The PDK used here is IHP SG13G2 with a modified .lib file: the timing, capacitance and power values were changed, while the .lef, .gds and wire RC files are unchanged. All results below are for the modified .lib, and differ from what the original PDK gives.

### src/rtl/bc_drain.sv
// Pops breadcrumb words from the buffer's read FIFO and shifts them out MSB-first
// on a framed serial link (sck/sdo/frame) toward Avoidance.
module bc_drain #(
    parameter int WIDTH   = 16,
    parameter int CLK_DIV = 4,
    parameter int GAP     = 2
) (
    input  logic             clk,
    input  logic             rst,
    input  logic             fifo_empty,
    input  logic [WIDTH-1:0] fifo_dout,
    output logic             fifo_rd_en,
    input  logic             avoid_rdy,
    output logic             sck,
    output logic             sdo,
    output logic             frame,
    output logic             busy,
    output logic [15:0]      word_count
);

    localparam int HALF = CLK_DIV / 2;
    localparam int DW   = (CLK_DIV > 1) ? $clog2(CLK_DIV) : 1;
    localparam int BW   = (WIDTH > 1) ? $clog2(WIDTH) : 1;
    localparam int GCYC = (GAP * CLK_DIV > 0) ? GAP * CLK_DIV : 1;
    localparam int GW   = (GCYC > 1) ? $clog2(GCYC) : 1;

    if (CLK_DIV < 2 || (CLK_DIV % 2) != 0) begin : g_bad_div
        $error("bc_drain: CLK_DIV must be even and >= 2");
    end
    if (WIDTH < 2) begin : g_bad_width
        $error("bc_drain: WIDTH must be >= 2");
    end

    typedef enum logic [2:0] {
        ST_IDLE,
        ST_FETCH,
        ST_LOAD,
        ST_SHIFT,
        ST_GAP
    } state_t;

    state_t          state;
    logic [WIDTH-1:0] sreg;
    logic [DW-1:0]    div_cnt;
    logic [BW-1:0]    bit_cnt;
    logic [GW-1:0]    gap_cnt;

    always_ff @(posedge clk) begin
        if (rst) begin
            state      <= ST_IDLE;
            sreg       <= '0;
            div_cnt    <= '0;
            bit_cnt    <= '0;
            gap_cnt    <= '0;
            fifo_rd_en <= 1'b0;
            sck        <= 1'b0;
            sdo        <= 1'b0;
            frame      <= 1'b0;
            busy       <= 1'b0;
            word_count <= '0;
        end else begin
            fifo_rd_en <= 1'b0;
            case (state)
                ST_IDLE: begin
                    if (!fifo_empty && avoid_rdy) begin
                        state      <= ST_FETCH;
                        fifo_rd_en <= 1'b1;
                        busy       <= 1'b1;
                    end
                end
                ST_FETCH: state <= ST_LOAD;
                ST_LOAD: begin
                    sreg    <= fifo_dout;
                    sdo     <= fifo_dout[WIDTH-1];
                    frame   <= 1'b1;
                    sck     <= 1'b0;
                    div_cnt <= '0;
                    bit_cnt <= '0;
                    state   <= ST_SHIFT;
                end
                ST_SHIFT: begin
                    if (div_cnt == DW'(CLK_DIV - 1)) begin
                        div_cnt <= '0;
                        sck     <= 1'b0;
                        if (bit_cnt == BW'(WIDTH - 1)) begin
                            word_count <= word_count + 16'd1;
                            frame      <= 1'b0;
                            sdo        <= 1'b0;
                            gap_cnt    <= '0;
                            if (GAP == 0) begin
                                state <= ST_IDLE;
                                busy  <= 1'b0;
                            end else begin
                                state <= ST_GAP;
                            end
                        end else begin
                            // rotate so every bit stays observed; next bit is now the MSB
                            bit_cnt <= bit_cnt + 1'b1;
                            sreg    <= {sreg[WIDTH-2:0], sreg[WIDTH-1]};
                            sdo     <= sreg[WIDTH-2];
                        end
                    end else begin
                        div_cnt <= div_cnt + 1'b1;
                        sck     <= (div_cnt >= DW'(HALF - 1));
                    end
                end
                ST_GAP: begin
                    if (gap_cnt == GW'(GCYC - 1)) begin
                        state <= ST_IDLE;
                        busy  <= 1'b0;
                    end else begin
                        gap_cnt <= gap_cnt + 1'b1;
                    end
                end
                default: begin
                    state <= ST_IDLE;
                    busy  <= 1'b0;
                end
            endcase
        end
    end

endmodule

### config.mk
export PLATFORM = ihp-sg13g2
export DESIGN_NAME = bc_drain
export DESIGN_NICKNAME = d
export VERILOG_FILES = /design/src/rtl/bc_drain.sv
export SDC_FILE = /design/constraint.sdc
export NUM_CORES = 1
export LEC_CHECK = 0
export BUFFER_PORTS_ARGS = -buffer_cell sg13g2_buf_2
export CORE_ASPECT_RATIO = 0.5
export CORE_MARGIN = 20
export CORE_UTILIZATION = 62
export DETAILED_ROUTE_END_ITERATION = 10
export LIB_FILES = /design/modified/sg13g2_stdcell_typ_1p20V_25C.lib
export PLACE_DENSITY_LB_ADDON = 0.2
export SYNTH_ARGS = -nofsm -noshare
export SYNTH_HDL_FRONTEND = slang
export SYNTH_SLANG_ARGS = --single-unit
### constraint.sdc
create_clock -name clk -period 2.38 [get_ports clk]
set_clock_uncertainty 0.2 [all_clocks]
set_input_delay 0.357 -clock clk [delete_from_list [all_inputs] [get_ports clk]]
set_output_delay 0.357 -clock clk [all_outputs]
set_load 0.005 [all_outputs]
### ihp-sg13g2_excerpts/config.mk
# Excerpt of ihp-sg13g2/config.mk
# A value set with ?= is a default, which the design's own settings replace.
export DONT_USE_CELLS += \
sg13g2_lgcp_1 \
sg13g2_sighold \
sg13g2_slgcp_1 \
sg13g2_dfrbp_2
export CORE_MARGIN ?= 17.5
export PLACE_DENSITY ?= 0.65
export MIN_ROUTING_LAYER    ?= Metal2
export MAX_ROUTING_LAYER    ?= Metal5
### ihp-sg13g2_excerpts/tech.lef
# Excerpt of ihp-sg13g2/lef/sg13g2_tech.lef
LAYER Metal2
  TYPE ROUTING ;
  DIRECTION VERTICAL ;
  PITCH 0.48 ;
  WIDTH 0.20 ;
END Metal2
LAYER Metal3
  TYPE ROUTING ;
  DIRECTION HORIZONTAL ;
  PITCH 0.42 ;
  WIDTH 0.20 ;
END Metal3
LAYER Metal4
  TYPE ROUTING ;
  DIRECTION VERTICAL ;
  PITCH 0.48 ;
  WIDTH 0.20 ;
END Metal4
LAYER Metal5
  TYPE ROUTING ;
  DIRECTION HORIZONTAL ;
  PITCH 0.42 ;
  WIDTH 0.20 ;
END Metal5
# Excerpt of ihp-sg13g2/lef/sg13g2_stdcell.lef
SITE CoreSite
  CLASS CORE ;
  SIZE 0.48 BY 3.78 ;
END CoreSite
### ihp-sg13g2_excerpts/setRC.tcl
# Excerpt of ihp-sg13g2/setRC.tcl
# Resistance in kohm and capacitance in pF, per um of wire. Final timing uses extracted values instead.
set_layer_rc -layer Metal2 -resistance 2.53519E-03 -capacitance 1.69121E-04
set_layer_rc -layer Metal3 -resistance 1.54329E-03 -capacitance 1.82832E-04
set_layer_rc -layer Metal4 -resistance 6.31424E-04 -capacitance 1.66454E-04
set_layer_rc -layer Metal5 -resistance 6.84051E-04 -capacitance 8.57431E-05
set_wire_rc -signal -resistance 2.07259E-03 -capacitance 1.73072E-04
set_wire_rc -clock -resistance 2.48603E-03 -capacitance 1.44812E-04
### ihp-sg13g2_excerpts/modified/cells.lib
/* modified .lib (not the original values) */
/* Excerpt of the modified library that the flow read. Cells: for some kinds of gate, the type with
   the most instances after synthesis of run 1. Some cells of the worst setup path after layout of
   run 1 are included. Delay tables are given for some arcs of that path, cut to the rows and
   columns near its slews and loads. Further tables are examples, with their first few index points
   only. Other cells, attributes and tables are omitted. */
/* /design/modified/sg13g2_stdcell_typ_1p20V_25C.lib (modified) */
library (sg13g2_stdcell_typ_1p20V_25C) {
  delay_model : table_lookup;
  capacitive_load_unit (1,pf);
  leakage_power_unit : "1pW";
  time_unit : "1ns";
  voltage_unit : "1V";
  nom_voltage : 1.2;
  power_lut_template (POWER_7x7ds1) {
    variable_1 : input_transition_time;
    variable_2 : total_output_net_capacitance;
  }
  lu_table_template (TIMING_DELAY_7x7ds1) {
    variable_1 : input_net_transition;
    variable_2 : total_output_net_capacitance;
  }
  power_lut_template (passive_POWER_7x1ds1) {
    variable_1 : input_transition_time;
  }
  cell (sg13g2_a21oi_1) {
    area : 9.072;
    cell_leakage_power : 64.1071;
    pin (Y) {
      direction : "output";
      function : "!((A1*A2)+B1)";
      timing () {
        related_pin : "A1";
        timing_sense : negative_unate;
        timing_type : combinational;
        cell_fall (TIMING_DELAY_7x7ds1) {
          index_1 ("0.174, 0.3294");
          index_2 ("0.001, 0.0234");
          values ( \
            "0.107714, 0.264413", \
            "0.139035, 0.336972" \
          );
        }
      }
      internal_power () {
        related_pin : "B1";
        rise_power (POWER_7x7ds1) {
          index_1 ("0.0186, 0.0966, 0.174");
          index_2 ("0.001, 0.0234");
          values ( \
            "0.00191816, 0.00230087", \
            "0.00186732, 0.00208801", \
            "0.00199903, 0.00202253" \
          );
        }
      }
    }
    pin (A1) {
      direction : "input";
      capacitance : 0.00340573;
      rise_capacitance : 0.00337409;
      fall_capacitance : 0.00343737;
    }
    pin (A2) {
      direction : "input";
      capacitance : 0.00344592;
      rise_capacitance : 0.00349828;
      fall_capacitance : 0.00339357;
    }
    pin (B1) {
      direction : "input";
      capacitance : 0.00325247;
      rise_capacitance : 0.00333214;
      fall_capacitance : 0.0031728;
    }
  }
  cell (sg13g2_and2_1) {
    area : 9.072;
    cell_leakage_power : 134.858;
    pin (X) {
      direction : "output";
      function : "(A*B)";
      timing () {
        related_pin : "A";
        timing_sense : positive_unate;
        timing_type : combinational;
        cell_rise (TIMING_DELAY_7x7ds1) {
          index_1 ("0.0186, 0.0966");
          index_2 ("0.001, 0.0234");
          values ( \
            "0.0682864, 0.139134", \
            "0.101442, 0.173292" \
          );
        }
      }
    }
    pin (A) {
      direction : "input";
      capacitance : 0.00246628;
      rise_capacitance : 0.00246804;
      fall_capacitance : 0.00246452;
    }
    pin (B) {
      direction : "input";
      capacitance : 0.00246004;
      rise_capacitance : 0.00251181;
      fall_capacitance : 0.00240826;
    }
  }
  cell (sg13g2_buf_1) {
    area : 7.2576;
    cell_leakage_power : 69.4997;
    pin (X) {
      direction : "output";
      function : "A";
      timing () {
        related_pin : "A";
        timing_sense : positive_unate;
        timing_type : combinational;
        cell_rise (TIMING_DELAY_7x7ds1) {
          index_1 ("0.3294, 0.6408, 1.263");
          index_2 ("0.039, 0.0648");
          values ( \
            "0.290499, 0.375", \
            "0.344698, 0.429092", \
            "0.42268, 0.506399" \
          );
        }
      }
    }
    pin (A) {
      direction : "input";
      capacitance : 0.00255763;
      rise_capacitance : 0.00259078;
      fall_capacitance : 0.00252448;
    }
  }
  cell (sg13g2_dfrbpq_1) {
    area : 48.9888;
    cell_leakage_power : 352.256;
    pin (Q) {
      direction : "output";
      function : "IQ";
      timing () {
        related_pin : "CLK";
        timing_sense : non_unate;
        timing_type : rising_edge;
        cell_fall (TIMING_DELAY_7x7ds1) {
          index_1 ("0.0186, 0.0966, 0.174");
          index_2 ("0.001, 0.0234, 0.039");
          values ( \
            "0.158914, 0.215392, 0.251043", \
            "0.197651, 0.254259, 0.290051", \
            "0.223692, 0.28027, 0.316024" \
          );
        }
      }
    }
    pin (CLK) {
      direction : "input";
      capacitance : 0.00216035;
      rise_capacitance : 0.00231609;
      fall_capacitance : 0.00197865;
      internal_power () {
        rise_power (passive_POWER_7x1ds1) {
          index_1 ("0.0186, 0.0966, 0.174");
          values ( \
            "0.0159074, 0.0153511, 0.0153891" \
          );
        }
      }
    }
    pin (D) {
      direction : "input";
      capacitance : 0.0011073;
      rise_capacitance : 0.00109943;
      fall_capacitance : 0.00111518;
    }
    pin (RESET_B) {
      direction : "input";
      capacitance : 0.00396759;
      rise_capacitance : 0.00397534;
      fall_capacitance : 0.00396114;
    }
    ff (IQ,IQN) {
      clear : "RESET_B'";
      clocked_on : "CLK";
      next_state : "D";
    }
  }
  cell (sg13g2_inv_1) {
    area : 5.4432;
    cell_leakage_power : 57.3329;
    pin (Y) {
      direction : "output";
      function : "!(A)";
      timing () {
        related_pin : "A";
        timing_sense : negative_unate;
        timing_type : combinational;
        cell_rise (TIMING_DELAY_7x7ds1) {
          index_1 ("0.0186, 0.0966, 0.174");
          index_2 ("0.001, 0.0234");
          values ( \
            "0.0213873, 0.0882928", \
            "0.0414267, 0.132474", \
            "0.0514377, 0.167471" \
          );
        }
      }
    }
    pin (A) {
      direction : "input";
      capacitance : 0.0031542;
      rise_capacitance : 0.00321112;
      fall_capacitance : 0.00309728;
    }
  }
  cell (sg13g2_mux2_1) {
    area : 18.144;
    cell_leakage_power : 187.218;
    pin (X) {
      direction : "output";
      function : "(!S*A0)+(S*A1)";
      timing () {
        related_pin : "A0";
        timing_sense : positive_unate;
        timing_type : combinational;
        cell_rise (TIMING_DELAY_7x7ds1) {
          index_1 ("0.0186, 0.0966, 0.174");
          index_2 ("0.001, 0.0234");
          values ( \
            "0.074652, 0.141382", \
            "0.108209, 0.175254", \
            "0.131045, 0.198933" \
          );
        }
      }
      internal_power () {
        related_pin : "S";
        rise_power (POWER_7x7ds1) {
          index_1 ("0.0186, 0.0966, 0.174");
          index_2 ("0.001, 0.0234, 0.039");
          values ( \
            "0.0111644, 0.0116326, 0.0116664", \
            "0.0110521, 0.0114965, 0.0115683", \
            "0.0110137, 0.011371, 0.0114468" \
          );
        }
      }
    }
    pin (A0) {
      direction : "input";
      capacitance : 0.00336447;
      rise_capacitance : 0.00341584;
      fall_capacitance : 0.00331308;
    }
    pin (A1) {
      direction : "input";
      capacitance : 0.00349038;
      rise_capacitance : 0.00354155;
      fall_capacitance : 0.00343921;
    }
    pin (S) {
      direction : "input";
      capacitance : 0.00611088;
      rise_capacitance : 0.00616687;
      fall_capacitance : 0.00605488;
    }
  }
  cell (sg13g2_nand2_1) {
    area : 7.2576;
    cell_leakage_power : 38.9979;
    pin (Y) {
      direction : "output";
      function : "!(A*B)";
    }
    pin (A) {
      direction : "input";
      capacitance : 0.00334768;
      rise_capacitance : 0.00339606;
      fall_capacitance : 0.0032993;
    }
    pin (B) {
      direction : "input";
      capacitance : 0.00345462;
      rise_capacitance : 0.00359139;
      fall_capacitance : 0.00331783;
    }
  }
  cell (sg13g2_nand2b_1) {
    area : 9.072;
    pin (Y) {
      direction : "output";
      function : "!(!A_N*B)";
      timing () {
        related_pin : "A_N";
        timing_sense : positive_unate;
        timing_type : combinational;
        cell_fall (TIMING_DELAY_7x7ds1) {
          index_1 ("0.0966, 0.174, 0.3294");
          index_2 ("0.0234, 0.039");
          values ( \
            "0.225955, 0.30175", \
            "0.249884, 0.325681", \
            "0.283992, 0.360079" \
          );
        }
      }
    }
    pin (A_N) {
      direction : "input";
      capacitance : 0.00260093;
      rise_capacitance : 0.00263564;
      fall_capacitance : 0.00256622;
    }
    pin (B) {
      direction : "input";
      capacitance : 0.00350943;
      rise_capacitance : 0.0036467;
      fall_capacitance : 0.00337217;
    }
  }
  cell (sg13g2_nor3_1) {
    area : 9.072;
    cell_leakage_power : 87.4774;
    pin (Y) {
      direction : "output";
      function : "!(A+B+C)";
      timing () {
        related_pin : "B";
        timing_sense : negative_unate;
        timing_type : combinational;
        cell_rise (TIMING_DELAY_7x7ds1) {
          index_1 ("0.0966, 0.174");
          index_2 ("0.001, 0.0234, 0.039");
          values ( \
            "0.0839401, 0.260038, 0.379343", \
            "0.097808, 0.282866, 0.402241" \
          );
        }
      }
    }
    pin (A) {
      direction : "input";
      capacitance : 0.002469;
      rise_capacitance : 0.00243551;
      fall_capacitance : 0.00250249;
    }
    pin (B) {
      direction : "input";
      capacitance : 0.00247825;
      rise_capacitance : 0.00247037;
      fall_capacitance : 0.00248614;
    }
    pin (C) {
      direction : "input";
      capacitance : 0.00237698;
      rise_capacitance : 0.00244047;
      fall_capacitance : 0.0023135;
    }
  }
  cell (sg13g2_o21ai_1) {
    area : 9.072;
    cell_leakage_power : 64.5864;
    pin (Y) {
      direction : "output";
      function : "!((A1+A2)*B1)";
      timing () {
        related_pin : "A1";
        timing_sense : negative_unate;
        timing_type : combinational;
        cell_rise (TIMING_DELAY_7x7ds1) {
          index_1 ("0.0186, 0.0966, 0.174");
          index_2 ("0.001, 0.0234");
          values ( \
            "0.0942465, 0.315314", \
            "0.134441, 0.361005", \
            "0.160576, 0.400109" \
          );
        }
      }
    }
    pin (A1) {
      direction : "input";
      capacitance : 0.00354013;
      rise_capacitance : 0.00363739;
      fall_capacitance : 0.00344287;
    }
    pin (A2) {
      direction : "input";
      capacitance : 0.00350763;
      rise_capacitance : 0.00370392;
      fall_capacitance : 0.00331134;
    }
    pin (B1) {
      direction : "input";
      capacitance : 0.00337011;
      rise_capacitance : 0.0034646;
      fall_capacitance : 0.00327562;
    }
  }
  cell (sg13g2_or3_1) {
    area : 12.7008;
    cell_leakage_power : 59.7423;
    pin (X) {
      direction : "output";
      function : "(A+B+C)";
      timing () {
        related_pin : "A";
        timing_sense : positive_unate;
        timing_type : combinational;
        cell_rise (TIMING_DELAY_7x7ds1) {
          index_1 ("0.0186, 0.0966");
          index_2 ("0.001, 0.0234, 0.039");
          values ( \
            "0.0703665, 0.144095, 0.191739", \
            "0.114932, 0.18909, 0.23669" \
          );
        }
      }
    }
    pin (A) {
      direction : "input";
      capacitance : 0.00313902;
      rise_capacitance : 0.00315182;
      fall_capacitance : 0.00312623;
    }
    pin (B) {
      direction : "input";
      capacitance : 0.00305843;
      rise_capacitance : 0.0031029;
      fall_capacitance : 0.00301396;
    }
    pin (C) {
      direction : "input";
      capacitance : 0.00290773;
      rise_capacitance : 0.00302426;
      fall_capacitance : 0.0027912;
    }
  }
  cell (sg13g2_tiehi) {
    area : 7.2576;
    cell_leakage_power : 52.8402;
    pin (L_HI) {
      direction : "output";
      function : "1";
    }
  }
  cell (sg13g2_xnor2_1) {
    area : 14.5152;
    cell_leakage_power : 142.18;
    pin (Y) {
      direction : "output";
      function : "!(A^B)";
      timing () {
        related_pin : "A";
        timing_sense : non_unate;
        timing_type : combinational;
        cell_rise (TIMING_DELAY_7x7ds1) {
          index_1 ("0.0186, 0.0966");
          index_2 ("0.001, 0.0234");
          values ( \
            "0.0538521, 0.184551", \
            "0.0811184, 0.216397" \
          );
        }
      }
    }
    pin (A) {
      direction : "input";
      capacitance : 0.00573423;
      rise_capacitance : 0.00576808;
      fall_capacitance : 0.00570037;
    }
    pin (B) {
      direction : "input";
      capacitance : 0.00519008;
      rise_capacitance : 0.0052118;
      fall_capacitance : 0.00516835;
    }
  }
}
(results with the modified .lib)
# The excerpt's cells in the synthesized netlist of run 1
# synth_cell_usage
cell_type	count	total_area_um2
dfrbpq_1	48	2351.5
a21oi_1	37	335.7
nor3_1	37	335.7
mux2_1	19	344.7
o21ai_1	16	145.2
buf_1	11	79.8
nand2_1	11	79.8
or3_1	10	127.0
inv_1	9	49.0
and2_1	4	36.3
nand2b_1	3	27.2
xnor2_1	2	29.0
tiehi	1	7.3
types not in the excerpt (21)	79	867.2
total	287	4815.4

# Cell delays on the worst setup path of the routed design of run 1
# Extracted parasitics: loads include the wires, and delays are computed at the effective capacitance, not at the whole load.
# layout_path_start
path_kind	flip-flop to flip-flop
launch_clk_at_ns	0.2815
# layout_path_arcs
cell_type	pins	edge_in_out	input_wire_delay_ns	input_transition_ns	load_cap_pF	arc_delay_ns
dfrbpq_1	CLK -> Q	rise -> fall	0.0000	0.0509	0.0330	0.2534
nand2b_1	A_N -> Y	fall -> fall	0.0001	0.1097	0.0342	0.2823
a21oi_1	B1 -> Y	fall -> rise	0.0001	0.2441	0.0383	0.4525
buf_1	A -> X	rise -> rise	0.0009	0.4338	0.0406	0.3134
a21oi_1	A1 -> Y	rise -> fall	0.0008	0.2028	0.0066	0.1547
nor3_1	B -> Y	fall -> rise	0.0001	0.1066	0.0042	0.1110
# layout_capture
arrival_time_ns	1.8508
required_ns	2.3233
setup_slack_ns	0.4725

(results with the modified .lib)
==> results.yml, run 1 <==
sta:
  period_needed_ns: 1.907
  drv_fanout: 0
  grt_setup_unrepaired: "false"
  relSlewSlack_pct: 82.70
  timing.final.hold_violations: 0
  post-route-period-util_pct: 80.15
  fmax_mhz: 524.3
  tns_ns: 0
  tightest_slew_ns: 0.4338
  whs_ns: 0.1052
  finalSetupViolCount: 0
  slew_violations: 0
routing:
  drt_iter0_markers: 145
  drc_errors: 0
  wl_per_cell_um: 22.75
  ant_nets: 0
  drt-vias-per-instance: 6.041
  num_vias: 2332
  wl_mm: 8.780
  drt_first_pass_iters: 4
final_layout:
  layout-drive-gt1-share_pct: 14.51
  nNetsFinal: 408
  fin_cells: 386
  regArea_mm2: 0.002351
  multiInputGateArea_mm2: 0.002197
  nFillCells: 300
  syn2layout_area_growth_pct: 16.77
  most-common-layout-cells: "dfrbpq_1, tiehi, buf_2"
  antennaDiodeCount: 0
global_routing:
  grt.overflow.total: 0
  grt_usage_pct: 7.392
  grt_pass1_vias: 2301
  grt_start_max_net_pins: 9
  antenna_found_initial: 0
  grt_pass1_wl_mm: 14.43
clock_network:
  ctsRootBufferMaster: "buf_4"
  hold_buffers: 0
  path_clk_slew_ns: 0.05
  cts_made_buffers: 9
  cts_sinks: 48
  htreeDepth: 3
  clock_tree.buffer_depth: 2
  cts_setup_buffers: 0
  cts_tree: "done"
  clock_latency_ns: 0.28
  cts_resized: 0
worst_setup_path:
  startpoint_type: "flip-flop"
  crit_arrival_ns: 1.85
  worstPathRequired_ns: 2.32
  rr_worst_depth: 5
  worstPathMaxFanout: 8
  cp-end-kind: "flip-flop"
  path_class: "flip-flop to flip-flop"
  reg2reg_from: "state[2]$_SDFFE_PP0P_"
  critPathLaunch: "state[2]$_SDFFE_PP0P_"
placement:
  dp.cells: 377
  gp_congestion: 0.5081
  dp_hpwl_mm: 6.853
  port_buffers: 40
floorplanning:
  die_w_um: 164.6
  start_util_pct: 68.31
  tapCellCount: 0
  ios: 41
  rows: 15
  die-area_mm2: 0.01684
  fp.dieH_um: 102.3
  coreArea_mm2: 0.007049
power:
  p_per_area_mw_per_mm2: 377.2
  power.total_mw: 2.121
  ir_drop_mv: 2.754
  leakage_nw: 90.19
yosys:
  yosysWarnings: 1
  syn_inst: 287
  synth_area_per_cell_um2: 16.78
  ys.flop_type: "dfrbpq_1"
  synth_seq_cells: 48
  synth_seq_area_share_pct: 48.83
  synth_area_mm2: 0.004815
  netlist-cell-type-count: 34
worst_hold_path:
  whs_path_depth: 2
  hp-class: "flip-flop to flip-flop"
  hp-start: "gap_cnt[2]$_SDFFE_PP0P_"
status:
  status: "finished, final reports clean"
flow_run:
  cap_violations: 0
-- cell usage after synthesis (2+ instances only) --
library cell  count  area, um^2
a21o_1            2       25.40
a21oi_1          37       335.7
and2_1            4       36.29
and3_1            2       25.40
and4_1            2       29.03
buf_1            11       79.83
buf_2             7       63.50
buf_4             3       43.55
dfrbpq_1         48        2351
inv_1             9       48.99
mux2_1           19       344.7
nand2_1          11       79.83
nand2b_1          3       27.22
nand3_1          10       90.72
nand3b_1          2       25.40
nand4_1           6       65.32
nor2_1           12       87.09
nor2b_1           6       54.43
nor3_1           37       335.7
nor3_2            2       32.66
nor4_1            4       43.55
o21ai_1          16       145.2
or2_1             4       36.29
or3_1            10       127.0
or3_2             2       29.03
or4_1             8       116.1
xnor2_1           2       29.03
xor2_1            2       29.03
-- metal layers --
metal,GRT usage (%),routed length (um)
Metal5,0,0
Metal4,0,525
Metal3,11.33,3726
Metal2,19.05,4528
-- worst max-delay path, stage by stage (launching register included) --
cell and delay, ns:
dfrbpq_1 0.25, nand2b_1 0.28, a21oi_1 0.45, buf_1 0.31, a21oi_1 0.15, nor3_1 0.11
-- final cells by class --
class                      instances  share of cell area, %
sequential                        48                  41.82
clock buffer                       9                  2.323
multi-input combinational        207                  39.08
inverter                           9                 0.8712
tie                               48                  6.196
timing repair buffer              65                  9.713
-- registers in the layout, indices dropped and copies added (netlist names) --
name        count
sreg           16
word_count     16
bit_cnt         4
gap_cnt         3
state           3
div_cnt         2
busy            1
fifo_rd_en      1
frame           1
sdo             1
-- path summary, 6_finish.rpt --
kind,end,slack [ns]
min reg2reg,gap_cnt[2]$_SDFFE_PP0P_,0.11
min,gap_cnt[2]$_SDFFE_PP0P_,0.11
max,sreg[7]$_SDFFE_PP0P_,0.47
max reg2reg,sreg[7]$_SDFFE_PP0P_,0.47
-- cell families after synthesis --
family | after synthesis | share of synthesized area, %
buffers and inverters | 31 | 5.388
AND/OR/NAND/NOR | 127 | 26.22
AO/OA/AOI/OAI | 57 | 11.04
flip-flops | 48 | 48.83
multiplexers | 19 | 7.159
XOR/XNOR | 4 | 1.206
other | 1 | 0.1507
-- report_power, final --
group	internal (mW)	switching [mW]
Sequential	1.64	0.0206
Clock	0.171	0.148
Combinational	0.0657	0.0717
Total	1.88	0.240
-- stage by stage --
| step | worst slack, ns | util [%] | area, um^2 |
|---|---|---|---|
| finish | 0.4725 | 79.77 | 5623 |
| CTS | 0.4988 | 79.77 | 5623 |
| floorplan | 0.8999 | - | 5157 |
| detailed placement | 0.5300 | 77.92 | 5492 |
| global route | 0.3031 | 79.77 | 5623 |
| global placement | 0.6241 | 77.92 | 5492 |
No activity file was read; power rests on OpenSTA's default activity.
==> run 2, diff against run 1 <==
--- a/config.mk
+++ b/config.mk
@@ -8,7 +8,7 @@
 export BUFFER_PORTS_ARGS = -buffer_cell sg13g2_buf_2
 export CORE_ASPECT_RATIO = 0.5
 export CORE_MARGIN = 20
-export CORE_UTILIZATION = 62
+export CORE_UTILIZATION = 52
 export DETAILED_ROUTE_END_ITERATION = 10
 export LIB_FILES = /design/modified/sg13g2_stdcell_typ_1p20V_25C.lib
 export PLACE_DENSITY_LB_ADDON = 0.2
==> constraint.sdc (replaced) <==
create_clock -name clk -period 1.7 [get_ports clk]
set_clock_uncertainty 0.2 [all_clocks]
set_input_delay 0.255 -clock clk [delete_from_list [all_inputs] [get_ports clk]]
set_output_delay 0.255 -clock clk [all_outputs]
set_load 0.005 [all_outputs]
(results with the modified .lib)
==> run 2 against run 1 <==
  * Fmax up 19%
  * Count of clock-buffer cells in the layout unchanged
  * Via count up 0.39%
  * Sequential share of layout area down 1.3 points
  * Cell count up 4.1%
  * Hold slack worse by 0.051 ns
  * Global-route usage down 1.1 points
  * Core utilization down 13 points
  * Die area up 13%
  * Sequential power up 40%
  * Critical path type unchanged
  * Largest cell class unchanged
  * Highest routed layer is now Metal5
==> results.yml, run 2 (same netlist as run 1, synthesis figures left out) <==
sta:
  finalSetupViolCount: 0
  drv_fanout: 0
  period_needed_ns: 1.602
  relSlewSlack_pct: 85.86
  slew_violations: 0
  fin_ws_ns: 0.09799
  whs_ns: 0.05455
  post-route-period-util_pct: 94.24
  tightest_slew_ns: 0.3546
  fmax_mhz: 624.2
  timing.final.hold_violations: 0
status:
  status: "finished, final reports clean"
global_routing:
  antenna_found_initial: 0
  grt_usage_pct: 6.248
  grt_pass1_vias: 2342
  grt_pass1_wl_mm: 14.06
  grt_start_max_net_pins: 9
  grt.overflow.total: 0
routing:
  wl_mm: 8.700
  ant_nets: 0
  wl_metal2_mm: 4.619
  num_vias: 2341
  dr_wl_metal4_um: 249
  drt-vias-per-instance: 5.823
  wl_per_cell_um: 21.64
  wl_metal3_mm: 3.826
  drt_first_pass_iters: 4
  drc_errors: 0
  drt_iter0_markers: 177
placement:
  place_ws_ns: 0.05037
  gp_congestion: 0.4966
  dp_hpwl_mm: 6.822
  port_buffers: 40
  dp.cells: 387
power:
  p_per_area_mw_per_mm2: 516.0
  power.total_mw: 2.995
  ir_drop_mv: 6.954
  leakage_nw: 172.3
floorplanning:
  die_w_um: 176.1
  ios: 41
  start_util_pct: 55.17
  die-area_mm2: 0.01903
  rows: 17
  fp.dieH_um: 108.0
  coreArea_mm2: 0.008729
  tapCellCount: 0
worst_setup_path:
  worstPathMaxFanout: 8
  crit_arrival_ns: 1.56
  worstPathRequired_ns: 1.66
  path_class: "flip-flop to flip-flop"
  cp-end-kind: "flip-flop"
  startpoint_type: "flip-flop"
clock_network:
  clock_latency_ns: 0.28
  ctsRootBufferMaster: "buf_4"
  cts_tree: "done"
  cts_made_buffers: 9
  path_clk_slew_ns: 0.05
  clock_tree.buffer_depth: 2
  cts_sinks: 48
  htreeDepth: 3
final_layout:
  most-common-layout-cells: "dfrbpq_1, tiehi, buf_2"
  largest_registers: "sreg x16, word_count x16, bit_cnt x4"
  nFillCells: 451
  fin_cells: 402
  antennaDiodeCount: 0
  syn2layout_area_growth_pct: 20.54
  final_core_util_pct: 66.49
  nNetsFinal: 424
  layout-drive-gt1-share_pct: 15.92
worst_hold_path:
  hp-class: "input port to flip-flop"
flow_run:
  cap_violations: 0
==> run 2: cell types whose count changed in the layout (fill, tap and decap cells not counted), sizes merged <==
cell,delta
dlygate4sd3,+2
buf,+14
==> run 2: path summary, 6_finish.rpt <==
kind / end / slack, ns / cells after the start / start
setup / recovery: sreg[8]$_SDFFE_PP0P_ / 0.1 / 7 / bit_cnt[2]$_SDFFE_PP0P_
hold / removal: fifo_rd_en$_SDFF_PP0_ / 0.05 / 3 / avoid_rdy
setup reg to reg: sreg[8]$_SDFFE_PP0P_ / 0.1 / 7 / bit_cnt[2]$_SDFFE_PP0P_
hold reg to reg: gap_cnt[2]$_SDFFE_PP0P_ / 0.11 / 2 / gap_cnt[2]$_SDFFE_PP0P_
==> run 2: cell type report <==
cell class                 count  area, um^2  area share [%]
clock buffer                   9       130.6           2.251
tie                           48       348.4           6.002
multi-input combinational    207        2203           37.95
sequential                    48        2351           40.51
timing repair buffer          81       722.1           12.44
inverter                       9       48.99          0.8440
==> run 2: where the power goes <==
group / switching (mW) / total, mW / internal, mW
Combinational: 0.104 / 0.213 / 0.109
Sequential: 0.0264 / 2.33 / 2.30
Clock: 0.215 / 0.455 / 0.240
==> run 2: what timing repair did <==
item	CTS	global route
setup buffers	0	4
endpoints found under the setup margin	0	19
endpoints found under the hold margin	3	1
hold buffers	1	1
resized for setup	0	5
==> run 2: routing by layer <==
| metal | global-route usage (%) | share of wire, % |
|---|---|---|
| Metal3 | 10.19 | 44 |
| Metal5 | 0 | 0.057 |
| Metal2 | 15.37 | 53 |
| Metal4 | 0 | 2.9 |
==> run 2: worst max-delay path, cell delays in order, from the launching register on <==
cell and delay [ns]:
dfrbpq_1 0.22, nand4_1 0.21, buf_2 0.18, buf_1 0.14
or2_2 0.19, buf_2 0.16, a21oi_1 0.13, nor3_1 0.05
==> run 2: stage by stage <==
step	TNS [ns]	cell area [um^2]
2_1_floorplan	0	5157
3_3_place_gp	0	5599
3_5_place_dp	0	5599
4_1_cts	0	5746
5_1_grt	-0.02129	5804
6_report	0	5804
==> run 3, diff against run 2 <==
--- a/config.mk
+++ b/config.mk
@@ -12,6 +12,7 @@
 export DETAILED_ROUTE_END_ITERATION = 10
 export LIB_FILES = /design/modified/sg13g2_stdcell_typ_1p20V_25C.lib
 export PLACE_DENSITY_LB_ADDON = 0.2
+export SETUP_SLACK_MARGIN = 0.15
 export SYNTH_ARGS = -nofsm -noshare
 export SYNTH_HDL_FRONTEND = slang
 export SYNTH_SLANG_ARGS = --single-unit
(results with the modified .lib)
==> run 3 against run 2 <==
  * Critical path depth unchanged
  * Cell count up 3.5%
  * Highest routed layer is now Metal4
  * Global-route usage is 0.11 points higher
  * Clock power hardly changed
==> results.yml, run 3 (same netlist as run 1, synthesis figures left out) <==
worst_setup_path:
  critPathLaunch: "bit_cnt[1]$_SDFFE_PP0P_"
  startpoint_type: "flip-flop"
  reg2reg_from: "bit_cnt[1]$_SDFFE_PP0P_"
  path_class: "flip-flop to flip-flop"
  worstPathMaxFanout: 5
  cp-end-kind: "flip-flop"
  worstPathRequired_ns: 1.65
  crit_arrival_ns: 1.50
placement:
  port_buffers: 40
  placed_area_mm2: 0.005599
  gp_congestion: 0.4966
  dp_hpwl_mm: 6.822
  dp.cells: 387
  place_ws_ns: 0.05037
sta:
  post-route-period-util_pct: 91.63
  grt_setup_unrepaired: "true"
  period_needed_ns: 1.558
  fin_ws_ns: 0.1423
  relSlewSlack_pct: 88.13
  slew_violations: 0
  timing.final.hold_violations: 0
  tightest_slew_ns: 0.2975
  tns_ns: 0
  fmax_mhz: 642.0
  drv_fanout: 0
  finalSetupViolCount: 0
global_routing:
  grt_pass1_vias: 2350
  antenna_found_initial: 0
  grt.overflow.total: 0
  grt_pass1_wl_mm: 14.28
  grt_usage_pct: 6.356
  grt_start_max_net_pins: 9
routing:
  num_vias: 2424
  wl_per_cell_um: 22.35
  wl_mm: 9.297
  drt-vias-per-instance: 5.827
  ant_nets: 0
  drt_first_pass_iters: 4
  drc_errors: 0
  drt_iter0_markers: 226
final_layout:
  layout-drive-gt1-share_pct: 22.12
  nNetsFinal: 438
  largest_registers: "sreg x16, word_count x16, bit_cnt x4"
  final_common_cell: "buf_2"
  syn2layout_area_growth_pct: 25.13
  fin_cells: 416
  final_area_mm2: 0.006026
  most-common-layout-cells: "buf_2, tiehi, dfrbpq_1"
  antennaDiodeCount: 0
  nFillCells: 430
clock_network:
  htreeDepth: 3
  cts_tree: "done"
  path_clk_slew_ns: 0.05
  ctsRootBufferMaster: "buf_4"
  cts_made_buffers: 9
  clock_tree.buffer_depth: 2
  cts_sinks: 48
  clock_latency_ns: 0.28
floorplanning:
  tapCellCount: 0
  ios: 41
  fp.dieH_um: 108.0
  coreArea_mm2: 0.008729
  die_w_um: 176.1
  rows: 17
  start_util_pct: 55.17
  die-area_mm2: 0.01903
flow_run:
  cap_violations: 0
power:
  power.total_mw: 3.007
  p_per_area_mw_per_mm2: 499.0
  leakage_nw: 163.2
  ir_drop_mv: 6.377
status:
  status: "finished, final reports clean"
worst_hold_path:
  hp-start: "avoid_rdy"
  hp-class: "input port to flip-flop"
## run 3: metrics by stage
stage	hold WS [ns]	util [%]
4_1_cts	0.004137	66.37
3_5_place_dp	0.09125	64.14
6_report	0.06030	69.03
5_1_grt	0.03241	69.03
2_1_floorplan	0.07653	-
3_3_place_gp	0.08944	64.14
## run 3: worst paths after layout
check,to,slack [ns],cells after the start
worst max-delay path,word_count[1]$_SDFFE_PP0P_,0.14,7
worst min-delay path,fifo_rd_en$_SDFF_PP0_,0.06,3
worst max register to register,word_count[1]$_SDFFE_PP0P_,0.14,7
worst min register to register,gap_cnt[2]$_SDFFE_PP0P_,0.11,2
## run 3: what timing repair did
action | CTS | global route
endpoints found under the setup margin | 28 | 31
setup buffers | 3 | 15
pin swaps | 3 | 16
endpoints found under the hold margin | 3 | 1
hold buffers | 1 | 1
resized for setup | 9 | 28
cloned | 0 | 0
## run 3: critical path, cell delays in order (launching register included)
cell	delay, ns
dfrbpq_2	0.22
nand4_1	0.19
buf_2	0.17
buf_1	0.10
buf_1	0.10
nor3_2	0.19
nand3b_1	0.15
a21oi_1	0.11
## run 3: layer usage
layer / track usage (%) / wire, um / vias to the layer above
Metal1: - / - / 1281
Metal2: 15.77 / 5167 / 1080
Metal3: 10.27 / 3892 / 63
Metal4: 0 / 238 / 0
Metal5: 0 / 0 / -
## run 3: where the power goes
| group | switching [mW] | internal [mW] |
|---|---|---|
| clock network | 0.216 | 0.240 |
| registers | 0.0253 | 2.30 |
| logic | 0.108 | 0.113 |
## run 3: cell type report
type	count	area, um^2	area share, %
tie	48	348.4	5.781
multi-input combinational	207	2230	37.01
clock buffer	9	130.6	2.168
sequential	48	2370	39.33
inverter	9	48.99	0.8130
timing repair buffer	95	898.1	14.91
